**src/rtl/mem_port_arbiter_pkg.sv**
```systemverilog
// Shared constants and enums for the memory port arbiter (package riscv_pkg).
package riscv_pkg;

    localparam int XLEN = 32;
    localparam int AW   = 32;

    typedef enum logic [0:0] {
        REQ_IF = 1'b0,
        REQ_D  = 1'b1
    } req_id_e;

    typedef enum logic [0:0] {
        ARB_IDLE = 1'b0,
        ARB_WAIT = 1'b1
    } arb_state_e;

endpackage

```
**src/rtl/mem_port_arbiter_if.sv**
```systemverilog
// Fetch, load/store and memory-side signals of the arbiter; slave = arbiter side.
interface mem_port_arbiter_if #(
    parameter int XLEN = riscv_pkg::XLEN,
    parameter int AW   = riscv_pkg::AW
);
    logic              if_req;
    logic [AW-1:0]     if_addr;
    logic              if_gnt;
    logic              if_rvalid;
    logic [XLEN-1:0]   if_rdata;

    logic              d_req;
    logic              d_we;
    logic [XLEN/8-1:0] d_be;
    logic [AW-1:0]     d_addr;
    logic [XLEN-1:0]   d_wdata;
    logic              d_gnt;
    logic              d_rvalid;
    logic [XLEN-1:0]   d_rdata;

    logic              mem_en;
    logic              mem_we;
    logic [XLEN/8-1:0] mem_be;
    logic [AW-1:0]     mem_addr;
    logic [XLEN-1:0]   mem_wdata;
    logic [XLEN-1:0]   mem_rdata;

    modport slave (
        input  if_req, if_addr,
        input  d_req, d_we, d_be, d_addr, d_wdata,
        input  mem_rdata,
        output if_gnt, if_rvalid, if_rdata,
        output d_gnt, d_rvalid, d_rdata,
        output mem_en, mem_we, mem_be, mem_addr, mem_wdata
    );

    modport master (
        output if_req, if_addr,
        output d_req, d_we, d_be, d_addr, d_wdata,
        output mem_rdata,
        input  if_gnt, if_rvalid, if_rdata,
        input  d_gnt, d_rvalid, d_rdata,
        input  mem_en, mem_we, mem_be, mem_addr, mem_wdata
    );
endinterface

```
**src/rtl/mem_port_arbiter_arb_pick2.sv**
```systemverilog
// Combinational 2-way picker; bit 0 = fetch, bit 1 = data. Round-robin when ARB_RR_EN is defined.
module arb_pick2
    import riscv_pkg::*;
(
    input  logic [1:0] req,
`ifdef ARB_RR_EN
    input  req_id_e    last_winner,
`endif
    output logic [1:0] gnt
);

    always_comb begin
        gnt = req;
        if (req == 2'b11) begin
`ifdef ARB_RR_EN
            gnt = (last_winner == REQ_IF) ? 2'b10 : 2'b01;
`else
            gnt = 2'b10;
`endif
        end
    end

endmodule

```
**src/rtl/mem_port_arbiter.sv**
```systemverilog
// Shares one fixed-latency single-port memory between fetch and load/store.
// Optional round-robin arbitration: define ARB_RR_EN.
//
// state    | meaning
// ARB_IDLE | no access outstanding
// ARB_WAIT | access outstanding; cnt counts down to the response cycle (cnt==1)
module mem_port_arbiter
    import riscv_pkg::*;
#(
    parameter int MEM_LATENCY = 1
) (
    input  logic              CLK,
    input  logic              Reset,
    mem_port_arbiter_if.slave bus
);

    localparam int             CW       = $clog2(MEM_LATENCY + 1);
    localparam logic [CW-1:0]  CNT_LOAD = CW'(MEM_LATENCY);
    localparam logic [CW-1:0]  CNT_ONE  = CW'(1);

    arb_state_e    state, state_nxt;
    logic [CW-1:0] cnt, cnt_nxt;
    req_id_e       owner, owner_nxt;

    logic [1:0]    req_vec;
    logic [1:0]    pick;
    req_id_e       winner;
    logic          resp;
    logic          issue;

    assign req_vec = {bus.d_req, bus.if_req};
    assign winner  = pick[1] ? REQ_D : REQ_IF;
    // Response cycle doubles as a grant slot, giving one access per MEM_LATENCY cycles.
    assign resp    = (state == ARB_WAIT) && (cnt == CNT_ONE) && !Reset;
    assign issue   = ((state == ARB_IDLE) || resp) && (|req_vec) && !Reset;

`ifdef ARB_RR_EN
    req_id_e last_winner;

    always_ff @(posedge CLK) begin
        if (Reset) begin
            last_winner <= REQ_IF;
        end else if (issue) begin
            last_winner <= winner;
        end
    end

    arb_pick2 u_pick (
        .req         (req_vec),
        .last_winner (last_winner),
        .gnt         (pick)
    );
`else
    arb_pick2 u_pick (
        .req (req_vec),
        .gnt (pick)
    );
`endif

    always_ff @(posedge CLK) begin
        if (Reset) begin
            state <= ARB_IDLE;
            cnt   <= '0;
            owner <= REQ_IF;
        end else begin
            state <= state_nxt;
            cnt   <= cnt_nxt;
            owner <= owner_nxt;
        end
    end

    always_comb begin
        state_nxt     = state;
        cnt_nxt       = cnt;
        owner_nxt     = owner;
        bus.if_gnt    = 1'b0;
        bus.d_gnt     = 1'b0;
        bus.if_rvalid = 1'b0;
        bus.d_rvalid  = 1'b0;
        bus.if_rdata  = bus.mem_rdata;
        bus.d_rdata   = bus.mem_rdata;
        bus.mem_en    = 1'b0;
        bus.mem_we    = 1'b0;
        bus.mem_be    = '0;
        bus.mem_addr  = '0;
        bus.mem_wdata = '0;

        if (state == ARB_WAIT) begin
            if (resp) begin
                state_nxt = ARB_IDLE;
                cnt_nxt   = '0;
                if (owner == REQ_D) begin
                    bus.d_rvalid = 1'b1;
                end else begin
                    bus.if_rvalid = 1'b1;
                end
            end else begin
                cnt_nxt = cnt - CNT_ONE;
            end
        end

        if (issue) begin
            state_nxt  = ARB_WAIT;
            cnt_nxt    = CNT_LOAD;
            owner_nxt  = winner;
            bus.mem_en = 1'b1;
            if (winner == REQ_D) begin
                bus.d_gnt     = 1'b1;
                bus.mem_we    = bus.d_we;
                bus.mem_be    = bus.d_be;
                bus.mem_addr  = bus.d_addr;
                bus.mem_wdata = bus.d_wdata;
            end else begin
                bus.if_gnt   = 1'b1;
                bus.mem_be   = '1;
                bus.mem_addr = bus.if_addr;
            end
        end
    end

endmodule
```
**src/flat_wrapper.sv**
```systemverilog
// flat-port wrapper written by rule: the top's interface ports become plain ports
module mem_port_arbiter_flat import riscv_pkg::*;
#(
    parameter int MEM_LATENCY = 1
)
  (CLK, Reset, bus_if_req, bus_if_addr, bus_d_req, bus_d_we, bus_d_be, bus_d_addr, bus_d_wdata, bus_mem_rdata, bus_if_gnt, bus_if_rvalid, bus_if_rdata, bus_d_gnt, bus_d_rvalid, bus_d_rdata, bus_mem_en, bus_mem_we, bus_mem_be, bus_mem_addr, bus_mem_wdata);
  mem_port_arbiter_if bus_i ();
  input  logic CLK;
  input  logic Reset;
  input wire logic [$bits(bus_i.if_req)-1:0] bus_if_req;
  input wire logic [$bits(bus_i.if_addr)-1:0] bus_if_addr;
  input wire logic [$bits(bus_i.d_req)-1:0] bus_d_req;
  input wire logic [$bits(bus_i.d_we)-1:0] bus_d_we;
  input wire logic [$bits(bus_i.d_be)-1:0] bus_d_be;
  input wire logic [$bits(bus_i.d_addr)-1:0] bus_d_addr;
  input wire logic [$bits(bus_i.d_wdata)-1:0] bus_d_wdata;
  input wire logic [$bits(bus_i.mem_rdata)-1:0] bus_mem_rdata;
  output wire logic [$bits(bus_i.if_gnt)-1:0] bus_if_gnt;
  output wire logic [$bits(bus_i.if_rvalid)-1:0] bus_if_rvalid;
  output wire logic [$bits(bus_i.if_rdata)-1:0] bus_if_rdata;
  output wire logic [$bits(bus_i.d_gnt)-1:0] bus_d_gnt;
  output wire logic [$bits(bus_i.d_rvalid)-1:0] bus_d_rvalid;
  output wire logic [$bits(bus_i.d_rdata)-1:0] bus_d_rdata;
  output wire logic [$bits(bus_i.mem_en)-1:0] bus_mem_en;
  output wire logic [$bits(bus_i.mem_we)-1:0] bus_mem_we;
  output wire logic [$bits(bus_i.mem_be)-1:0] bus_mem_be;
  output wire logic [$bits(bus_i.mem_addr)-1:0] bus_mem_addr;
  output wire logic [$bits(bus_i.mem_wdata)-1:0] bus_mem_wdata;
  assign bus_i.if_req = bus_if_req;
  assign bus_i.if_addr = bus_if_addr;
  assign bus_i.d_req = bus_d_req;
  assign bus_i.d_we = bus_d_we;
  assign bus_i.d_be = bus_d_be;
  assign bus_i.d_addr = bus_d_addr;
  assign bus_i.d_wdata = bus_d_wdata;
  assign bus_i.mem_rdata = bus_mem_rdata;
  assign bus_if_gnt = bus_i.if_gnt;
  assign bus_if_rvalid = bus_i.if_rvalid;
  assign bus_if_rdata = bus_i.if_rdata;
  assign bus_d_gnt = bus_i.d_gnt;
  assign bus_d_rvalid = bus_i.d_rvalid;
  assign bus_d_rdata = bus_i.d_rdata;
  assign bus_mem_en = bus_i.mem_en;
  assign bus_mem_we = bus_i.mem_we;
  assign bus_mem_be = bus_i.mem_be;
  assign bus_mem_addr = bus_i.mem_addr;
  assign bus_mem_wdata = bus_i.mem_wdata;
  mem_port_arbiter #(.MEM_LATENCY(MEM_LATENCY)) u_core (.CLK(CLK), .Reset(Reset), .bus(bus_i));
endmodule
```
**config.mk**
```make
export PLATFORM = asap7
export DESIGN_NAME = mem_port_arbiter_flat
export DESIGN_NICKNAME = d
export VERILOG_FILES = /design/src/rtl/mem_port_arbiter_pkg.sv /design/src/rtl/mem_port_arbiter_if.sv /design/src/rtl/mem_port_arbiter_arb_pick2.sv /design/src/rtl/mem_port_arbiter.sv /design/src/flat_wrapper.sv
export SDC_FILE = /design/constraint.sdc
export NUM_CORES = 1
export LEC_CHECK = 0
export BUFFER_PORTS_ARGS = -buffer_cell BUFx4_ASAP7_75t_R
export CAP_MARGIN = 0
export CELL_PAD_IN_SITES_DETAIL_PLACEMENT = 1
export CELL_PAD_IN_SITES_GLOBAL_PLACEMENT = 2
export CORE_MARGIN = 1
export CORE_UTILIZATION = 12
export CORNER = TC
export DETAILED_ROUTE_END_ITERATION = 12
export PLACE_DENSITY = 0.82
export SYNTH_ARGS = -nofsm -noshare
export SYNTH_HDL_FRONTEND = slang
export SYNTH_SLANG_ARGS = --single-unit
```
**constraint.sdc**
```tcl
# times in ps, capacitances in fF
create_clock -name CLK -period 390 [get_ports CLK]
set_input_delay 58.5 -clock CLK [delete_from_list [all_inputs] [get_ports CLK]]
set_output_delay 58.5 -clock CLK [all_outputs]
set_load 2 [all_outputs]
```
==> out/metrics.json, run 1 <==
{
  "post-synth-top-area-fraction": {"value": 0.305},
  "leakage": {"value": 38.8, "unit": "nW"},
  "final_hold_viol_count": {"value": 0},
  "synth_compound_area_frac": {"value": 0.259},
  "avgSynthCellArea": {"value": 0.0915, "unit": "sq um"},
  "vias_per_cell": {"value": 5.71},
  "grt_setup_unrepaired": {"value": "false"},
  "drt_drc_violations_left": {"value": 0},
  "finish.utilization": {"value": 0.219},
  "synth_common_cells": {"value": "BUFx2_ASAP7_75t_R, AND2x2_ASAP7_75t_R, AO32x1_ASAP7_75t_R"},
  "post_cts.resized_instances": {"value": 0},
  "yosys_warnings": {"value": 1},
  "synth_seq_cells": {"value": 3},
  "initial_core_util": {"value": 0.122},
  "path_delay_family": {"value": "compound AO/OA/AOI/OAI gates"},
  "worstPathRequired": {"value": 332, "unit": "ps"},
  "cell_depth_of_the_worst_hold_path": {"value": 2},
  "hp_start": {"value": "bus_d_req"},
  "synth_area": {"value": 18.9, "unit": "sq um"},
  "tritoncts.num_buffers": {"value": 3},
  "final_area": {"value": 34.0, "unit": "sq um"},
  "syn_nets": {"value": 344},
  "tritoncts_clock_tree": {"value": "built"},
  "final-setup-viol-count": {"value": 0},
  "netlist-cell-type-count": {"value": 18},
  "drtAntennaViolNets": {"value": 0},
  "drv.max_cap_violation_count": {"value": 0},
  "place.port_buffers": {"value": 178},
  "endpoint_kind": {"value": "output port"},
  "tns": {"value": 0, "unit": "ps"},
  "layout.filler_cells": {"value": 839},
  "post_synth_inst_count": {"value": 207},
  "timing.clock.skew": {"value": 0.584, "unit": "ps"},
  "drive_above_1_share": {"value": 0.858},
  "rr_endpoint": {"value": "u_core.owner"},
  "final_weighted_congestion_in_routability_driven_placement": {"value": 0.565},
  "cp_data_arrival_time": {"value": 288, "unit": "ps"},
  "timing.critical_path.fanout_max": {"value": 33},
  "ctsLongestPathBuffers": {"value": 2},
  "timing.final.crit_share": {"value": 0.890},
  "globalRouteTotalUtil": {"value": 0.0456},
  "max-slew-margin-rel": {"value": 0.670},
  "fin_total_pwr": {"value": 0.115, "unit": "mW"},
  "post_synth_and_or_nand_nor_area_fraction": {"value": 0.326},
  "synth_flop_cell": {"value": "DFFHQNx1_ASAP7_75t_R"},
  "maximum_number_of_pins_on_one_net_before_global_route_repair": {"value": 36},
  "cts_post_setup_buffers_inserted": {"value": 0},
  "detailedPlacementHpwl": {"value": 730, "unit": "um"},
  "critical_path.n_buffers_inverters": {"value": 3},
  "crit_path_max_incr_delay": {"value": 67, "unit": "ps"},
  "ys_async_sr_fraction": {"value": 0},
  "drtIter0Drc": {"value": 53},
  "synthMostInstantiatedCell": {"value": "BUFx2_ASAP7_75t_R"},
  "worstSkewPairLatency": {"value": 44, "unit": "ps"},
  "timing.final.crit_period": {"value": 347, "unit": "ps"},
  "power.ir.vdd_worst": {"value": 0.514, "unit": "mV"},
  "fp.dieW": {"value": 14.6, "unit": "um"},
  "grt_pass1_vias": {"value": 2398},
  "yosys.area_share.xor_xnor": {"value": 0.00847},
  "synthAdderAreaFrac": {"value": 0},
  "netlist_top_cells_area": {"value": "AND2x2_ASAP7_75t_R, BUFx2_ASAP7_75t_R, AO32x1_ASAP7_75t_R"},
  "cp_launch_type": {"value": "flop"},
  "detailroute.via_count": {"value": 2297},
  "detailed_place.area": {"value": 33.7, "unit": "sq um"},
  "grt_pass1_wl": {"value": 1260, "unit": "um"},
  "dominant_combinational_cell_family_by_area_after_synthesis": {"value": "buffers and inverters"},
  "min_path_type": {"value": "input pin to flop"},
  "diodes": {"value": 0},
  "detail_route.first_pass.iterations": {"value": 2},
  "dieArea": {"value": 212, "unit": "sq um"},
  "pwr_density_cell": {"value": 3380, "unit": "nW/um^2"},
  "hold_path_end": {"value": "u_core.owner"},
  "ctsRootBufferMaster": {"value": "BUFx4_ASAP7_75t_R"},
  "cts.sink_count": {"value": 3},
  "finalNetCount": {"value": 448},
  "h-tree-depth": {"value": 1},
  "worst_pin_slew": {"value": 106, "unit": "ps"},
  "status": {"value": "complete, no violations"},
  "worst_r2r_startpoint": {"value": "u_core.cnt"},
  "rrSetupSlack": {"value": 181, "unit": "ps"},
  "synth_top_cell_by_area": {"value": "AND2x2_ASAP7_75t_R"},
  "max_clock_freq": {"value": 2.88, "unit": "GHz"},
  "wl_per_cell": {"value": 2.11, "unit": "um"},
  "criticalPathCategory": {"value": "flop to output port"},
  "cts.clk_slew.worst_paths": {"value": 10, "unit": "ps"},
  "yosysSeqAreaShare": {"value": 0.0462},
  "std_cell_rows": {"value": 46},
  "drt_wirelength": {"value": 847, "unit": "um"},
  "die_height": {"value": 14.6, "unit": "um"},
  "cts_hold_buffers": {"value": 0},
  "worst-r2r-cell-count": {"value": 3},
  "layout-area-overhead-vs-synth": {"value": 79.7, "unit": "%"},
  "crit_slowest_cell": {"value": "DFFHQNx1_ASAP7_75t_R"},
  "gr_overflow_total": {"value": 0},
  "report.final.slew_viol_count": {"value": 0},
  "core_area": {"value": 156, "unit": "sq um"},
  "io_pins": {"value": 275},
  "crit_path_cell_trace": {"value": "INVx2 > OA211x2 > BUFx3 > AO32x1 > BUFx4"}
}
## state kept, by name (all words and copies together), names as in the netlist
name / cells
u_core.cnt: 1
u_core.owner: 1
u_core.state: 1
## layer usage
layer,vias to the layer above,routed length (um),track usage
M7,-,0,0
M6,0,6,0.00394
M5,30,126,0.0341
M4,194,93,0.0208
M3,202,349,0.0835
M2,1019,270,0.0847
M1,852,-,-
## worst reg2reg max path, delay by kind of cell (launching register included)
| family | cells | stage delay [ps] |
|---|---|---|
| AOI/OAI and AO/OA | 2 | 110 |
| DFF | 1 | 66 |
| buffers and inverters | 1 | 21 |
## power breakdown
| part | switching (mW) | internal [mW] |
|---|---|---|
| sequential | 0.00103 | 0.00986 |
| combinational | 0.0282 | 0.0551 |
| clock | 0.00472 | 0.0161 |
## per-stage QoR
stage               hold WS, ps  cells  setup WS (ps)
floorplan                  65.5    207            138
CTS                        47.1    402           44.1
detailed placement         72.4    398           81.2
global placement           72.4    398           84.5
finish                     46.9    402           43.0
global route               47.0    402           29.1
## how the worst max path moves through the flow
stage,slack [ps],cells after the start,endpoint,start
final,43,5,bus_mem_addr[11],u_core.cnt
after global routing,29,5,bus_mem_addr[11],u_core.cnt
after CTS,44,5,bus_mem_addr[20],u_core.cnt
after detailed placement,81,6,bus_mem_addr[20],Reset
after global placement,84,6,bus_mem_addr[15],Reset
after floorplan,138,5,bus_mem_addr[15],u_core.cnt
## layout make-up
type	count	area, sq um	area share
Sequential cell	3	0.875	0.0257
Timing Repair Buffer	182	18.5	0.544
Multi-Input combinational cell	114	11.2	0.330
Clock buffer	4	0.379	0.0111
Inverter	7	0.335	0.00985
Tap cell	92	2.68	0.0788
## placed cells by master (no fill, tap or decap), types with 2 or more instances in the layout
| cell type | n |
|---|---|
| OA211x2_ASAP7_75t_R | 2 |
| OR4x2_ASAP7_75t_R | 2 |
| INVx1_ASAP7_75t_R | 5 |
| AO32x1_ASAP7_75t_R | 33 |
| INVx2_ASAP7_75t_R | 2 |
| BUFx4_ASAP7_75t_R | 181 |
| DFFHQNx1_ASAP7_75t_R | 3 |
| OA21x2_ASAP7_75t_R | 6 |
| AND2x2_ASAP7_75t_R | 66 |
| BUFx3_ASAP7_75t_R | 4 |
## cell families (layout without fill, tap and decap cells)
logic type,count (synthesis),after routing
buf+inv,90,193
flops,3,3
simple gates,70,70
xor+xnor,1,1
compound gates,43,43
Power figures use the tool's default switching activity.
==> run 2: changes to the inputs <==
Settings changed: CTS_BUF_LIST from default to BUFx4_ASAP7_75t_R BUFx8_ASAP7_75t_R BUFx16f_ASAP7_75t_R.
==> run 2 against run 1 <==
  * Sequential power hardly changed
  * Via count about the same
  * First-iteration DRC count rose by 21%
  * Hold slack barely moved
  * Die area unchanged
  * Critical path depth unchanged
  * Utilization is essentially flat
  * Combinational power about the same
  * Highest routed layer unchanged
==> out/metrics.json, run 2 (synthesized netlist as in run 1, its figures left out) <==
{
  "timing.final.crit_period": {"value": 350, "unit": "ps"},
  "wl_per_cell": {"value": 2.11, "unit": "um"},
  "multiInputGateArea": {"value": 11.2, "unit": "sq um"},
  "ctsRootBufferMaster": {"value": "BUFx4_ASAP7_75t_R"},
  "seqPwrFrac": {"value": 0.093},
  "die_height": {"value": 14.6, "unit": "um"},
  "min_path_type": {"value": "input pin to flop"},
  "h-tree-depth": {"value": 1},
  "switching_share": {"value": 0.290},
  "pwr_density_cell": {"value": 3440, "unit": "nW/um^2"},
  "power.ir.vdd_worst": {"value": 0.514, "unit": "mV"},
  "tritoncts_clock_tree": {"value": "built"},
  "finalNetCount": {"value": 448},
  "diodes": {"value": 0},
  "cts_post_setup_buffers_inserted": {"value": 0},
  "intPower": {"value": 0.0830, "unit": "mW"},
  "tritoncts.num_buffers": {"value": 3},
  "cts.clk_slew.worst_paths": {"value": 10, "unit": "ps"},
  "max-slew-margin-rel": {"value": 0.676},
  "detailroute.via_count": {"value": 2296},
  "worstPathRequired": {"value": 332, "unit": "ps"},
  "fp.dieW": {"value": 14.6, "unit": "um"},
  "final-setup-viol-count": {"value": 0},
  "report.final.slew_viol_count": {"value": 0},
  "worst_pin_slew": {"value": 104, "unit": "ps"},
  "total_switching_power": {"value": 0.0339, "unit": "mW"},
  "initial_core_util": {"value": 0.122},
  "layout-area-overhead-vs-synth": {"value": 79.8, "unit": "%"},
  "timing.final.crit_share": {"value": 0.897},
  "tns": {"value": 0, "unit": "ps"},
  "fin_total_pwr": {"value": 0.117, "unit": "mW"},
  "vias_per_cell": {"value": 5.71},
  "post_cts.resized_instances": {"value": 0},
  "std_cell_rows": {"value": 46},
  "cts.sink_count": {"value": 3},
  "grt_setup_unrepaired": {"value": "false"},
  "register_area": {"value": 0.875, "unit": "sq um"},
  "timing.clock.skew": {"value": 0.595, "unit": "ps"},
  "grt_pass1_vias": {"value": 2395},
  "maximum_number_of_pins_on_one_net_before_global_route_repair": {"value": 36},
  "place_inst": {"value": 398},
  "grt_pass1_wl": {"value": 1260, "unit": "um"},
  "final_cell_mix": {"value": "BUFx4_ASAP7_75t_R, AND2x2_ASAP7_75t_R, AO32x1_ASAP7_75t_R, OA21x2_ASAP7_75t_R, INVx1_ASAP7_75t_R"},
  "drive_above_1_share": {"value": 0.858},
  "final_hold_viol_count": {"value": 0},
  "max_clock_freq": {"value": 2.86, "unit": "GHz"},
  "status": {"value": "complete, no violations"},
  "criticalPathCategory": {"value": "flop to output port"},
  "worstSkewPairLatency": {"value": 44, "unit": "ps"},
  "drt_drc_violations_left": {"value": 0},
  "largestRegisters": {"value": "u_core.cnt: 1 flops, u_core.owner: 1 flops, u_core.state: 1 flops"},
  "io_pins": {"value": 275},
  "drtAntennaViolNets": {"value": 0},
  "final_weighted_congestion_in_routability_driven_placement": {"value": 0.565},
  "drt_wirelength": {"value": 848, "unit": "um"},
  "core_area": {"value": 156, "unit": "sq um"},
  "dieArea": {"value": 212, "unit": "sq um"},
  "detailedPlacementHpwl": {"value": 730, "unit": "um"},
  "detail_route.first_pass.iterations": {"value": 4},
  "layout.filler_cells": {"value": 839},
  "endpoint_kind": {"value": "output port"},
  "ctsLongestPathBuffers": {"value": 2},
  "drtIter0Drc": {"value": 64},
  "share_clk_of_total_power": {"value": 0.195},
  "leakage": {"value": 38.8, "unit": "nW"},
  "cp_launch_type": {"value": "flop"},
  "finish.utilization": {"value": 0.219},
  "place.port_buffers": {"value": 178},
  "globalRouteTotalUtil": {"value": 0.0456},
  "drv.max_cap_violation_count": {"value": 0},
  "layout.cells.non_filler": {"value": 402},
  "gr_overflow_total": {"value": 0},
  "mostFrequentLayoutCell": {"value": "BUFx4_ASAP7_75t_R"},
  "pwr-share-comb": {"value": 0.712},
  "cp_data_arrival_time": {"value": 291, "unit": "ps"},
  "timing.critical_path.fanout_max": {"value": 33},
  "cts_hold_buffers": {"value": 0}
}
[run 2: final timing paths]
| kind | depth (start not counted) | from | slack [ps] | to |
|---|---|---|---|---|
| setup reg to reg | 3 | u_core.cnt | 182 | u_core.owner |
| hold reg to reg | 2 | u_core.owner | 72 | u_core.owner |
| setup / recovery | 5 | u_core.cnt | 40 | bus_mem_addr[7] |
| hold / removal | 2 | bus_d_req | 47 | u_core.owner |
[run 2: critical path, cell delays in order (launching register included)]
cell and delay, ps:
DFFHQNx1_ASAP7_75t_R 67, INVx2_ASAP7_75t_R 18, OA211x2_ASAP7_75t_R 36, BUFx3_ASAP7_75t_R 35, AO32x1_ASAP7_75t_R 48, BUFx4_ASAP7_75t_R 29
[run 2: area by class of cell]
class,count,area share
repair buffers,182,0.544
multi-input cells,114,0.330
well taps,92,0.0788
flip-flops and latches,3,0.0257
clock buffers,4,0.0120
inverters,7,0.00985
[run 2: power by group through the flow]
| stage | logic [mW] | clock network, mW | registers, mW |
|---|---|---|---|
| after floorplan | 0.0539 | 0 | 0.0106 |
| after global placement | 0.0833 | 0 | 0.0111 |
| after detailed placement | 0.0841 | 0 | 0.0111 |
| after CTS | 0.0843 | 0.0231 | 0.0109 |
| after global routing | 0.0869 | 0.0243 | 0.0110 |
| final | 0.0833 | 0.0228 | 0.0109 |
[run 2: stage by stage]
step / area, sq um / hold WS, ps / setup slack [ps]
final: 34.1 / 46.8 / 40.2
after global routing: 34.1 / 46.7 / 28.8
after global placement: 33.7 / 72.4 / 84.5
after detailed placement: 33.7 / 72.4 / 81.2
after CTS: 34.1 / 47.0 / 44.0
after floorplan: 18.9 / 65.5 / 138
[run 2: metal layers]
metal | track usage | routed length (um)
M2 | 0.0847 | 265
M3 | 0.0834 | 348
M4 | 0.0208 | 98
M5 | 0.0347 | 129
M6 | 0.00394 | 6
M7 | 0 | 0
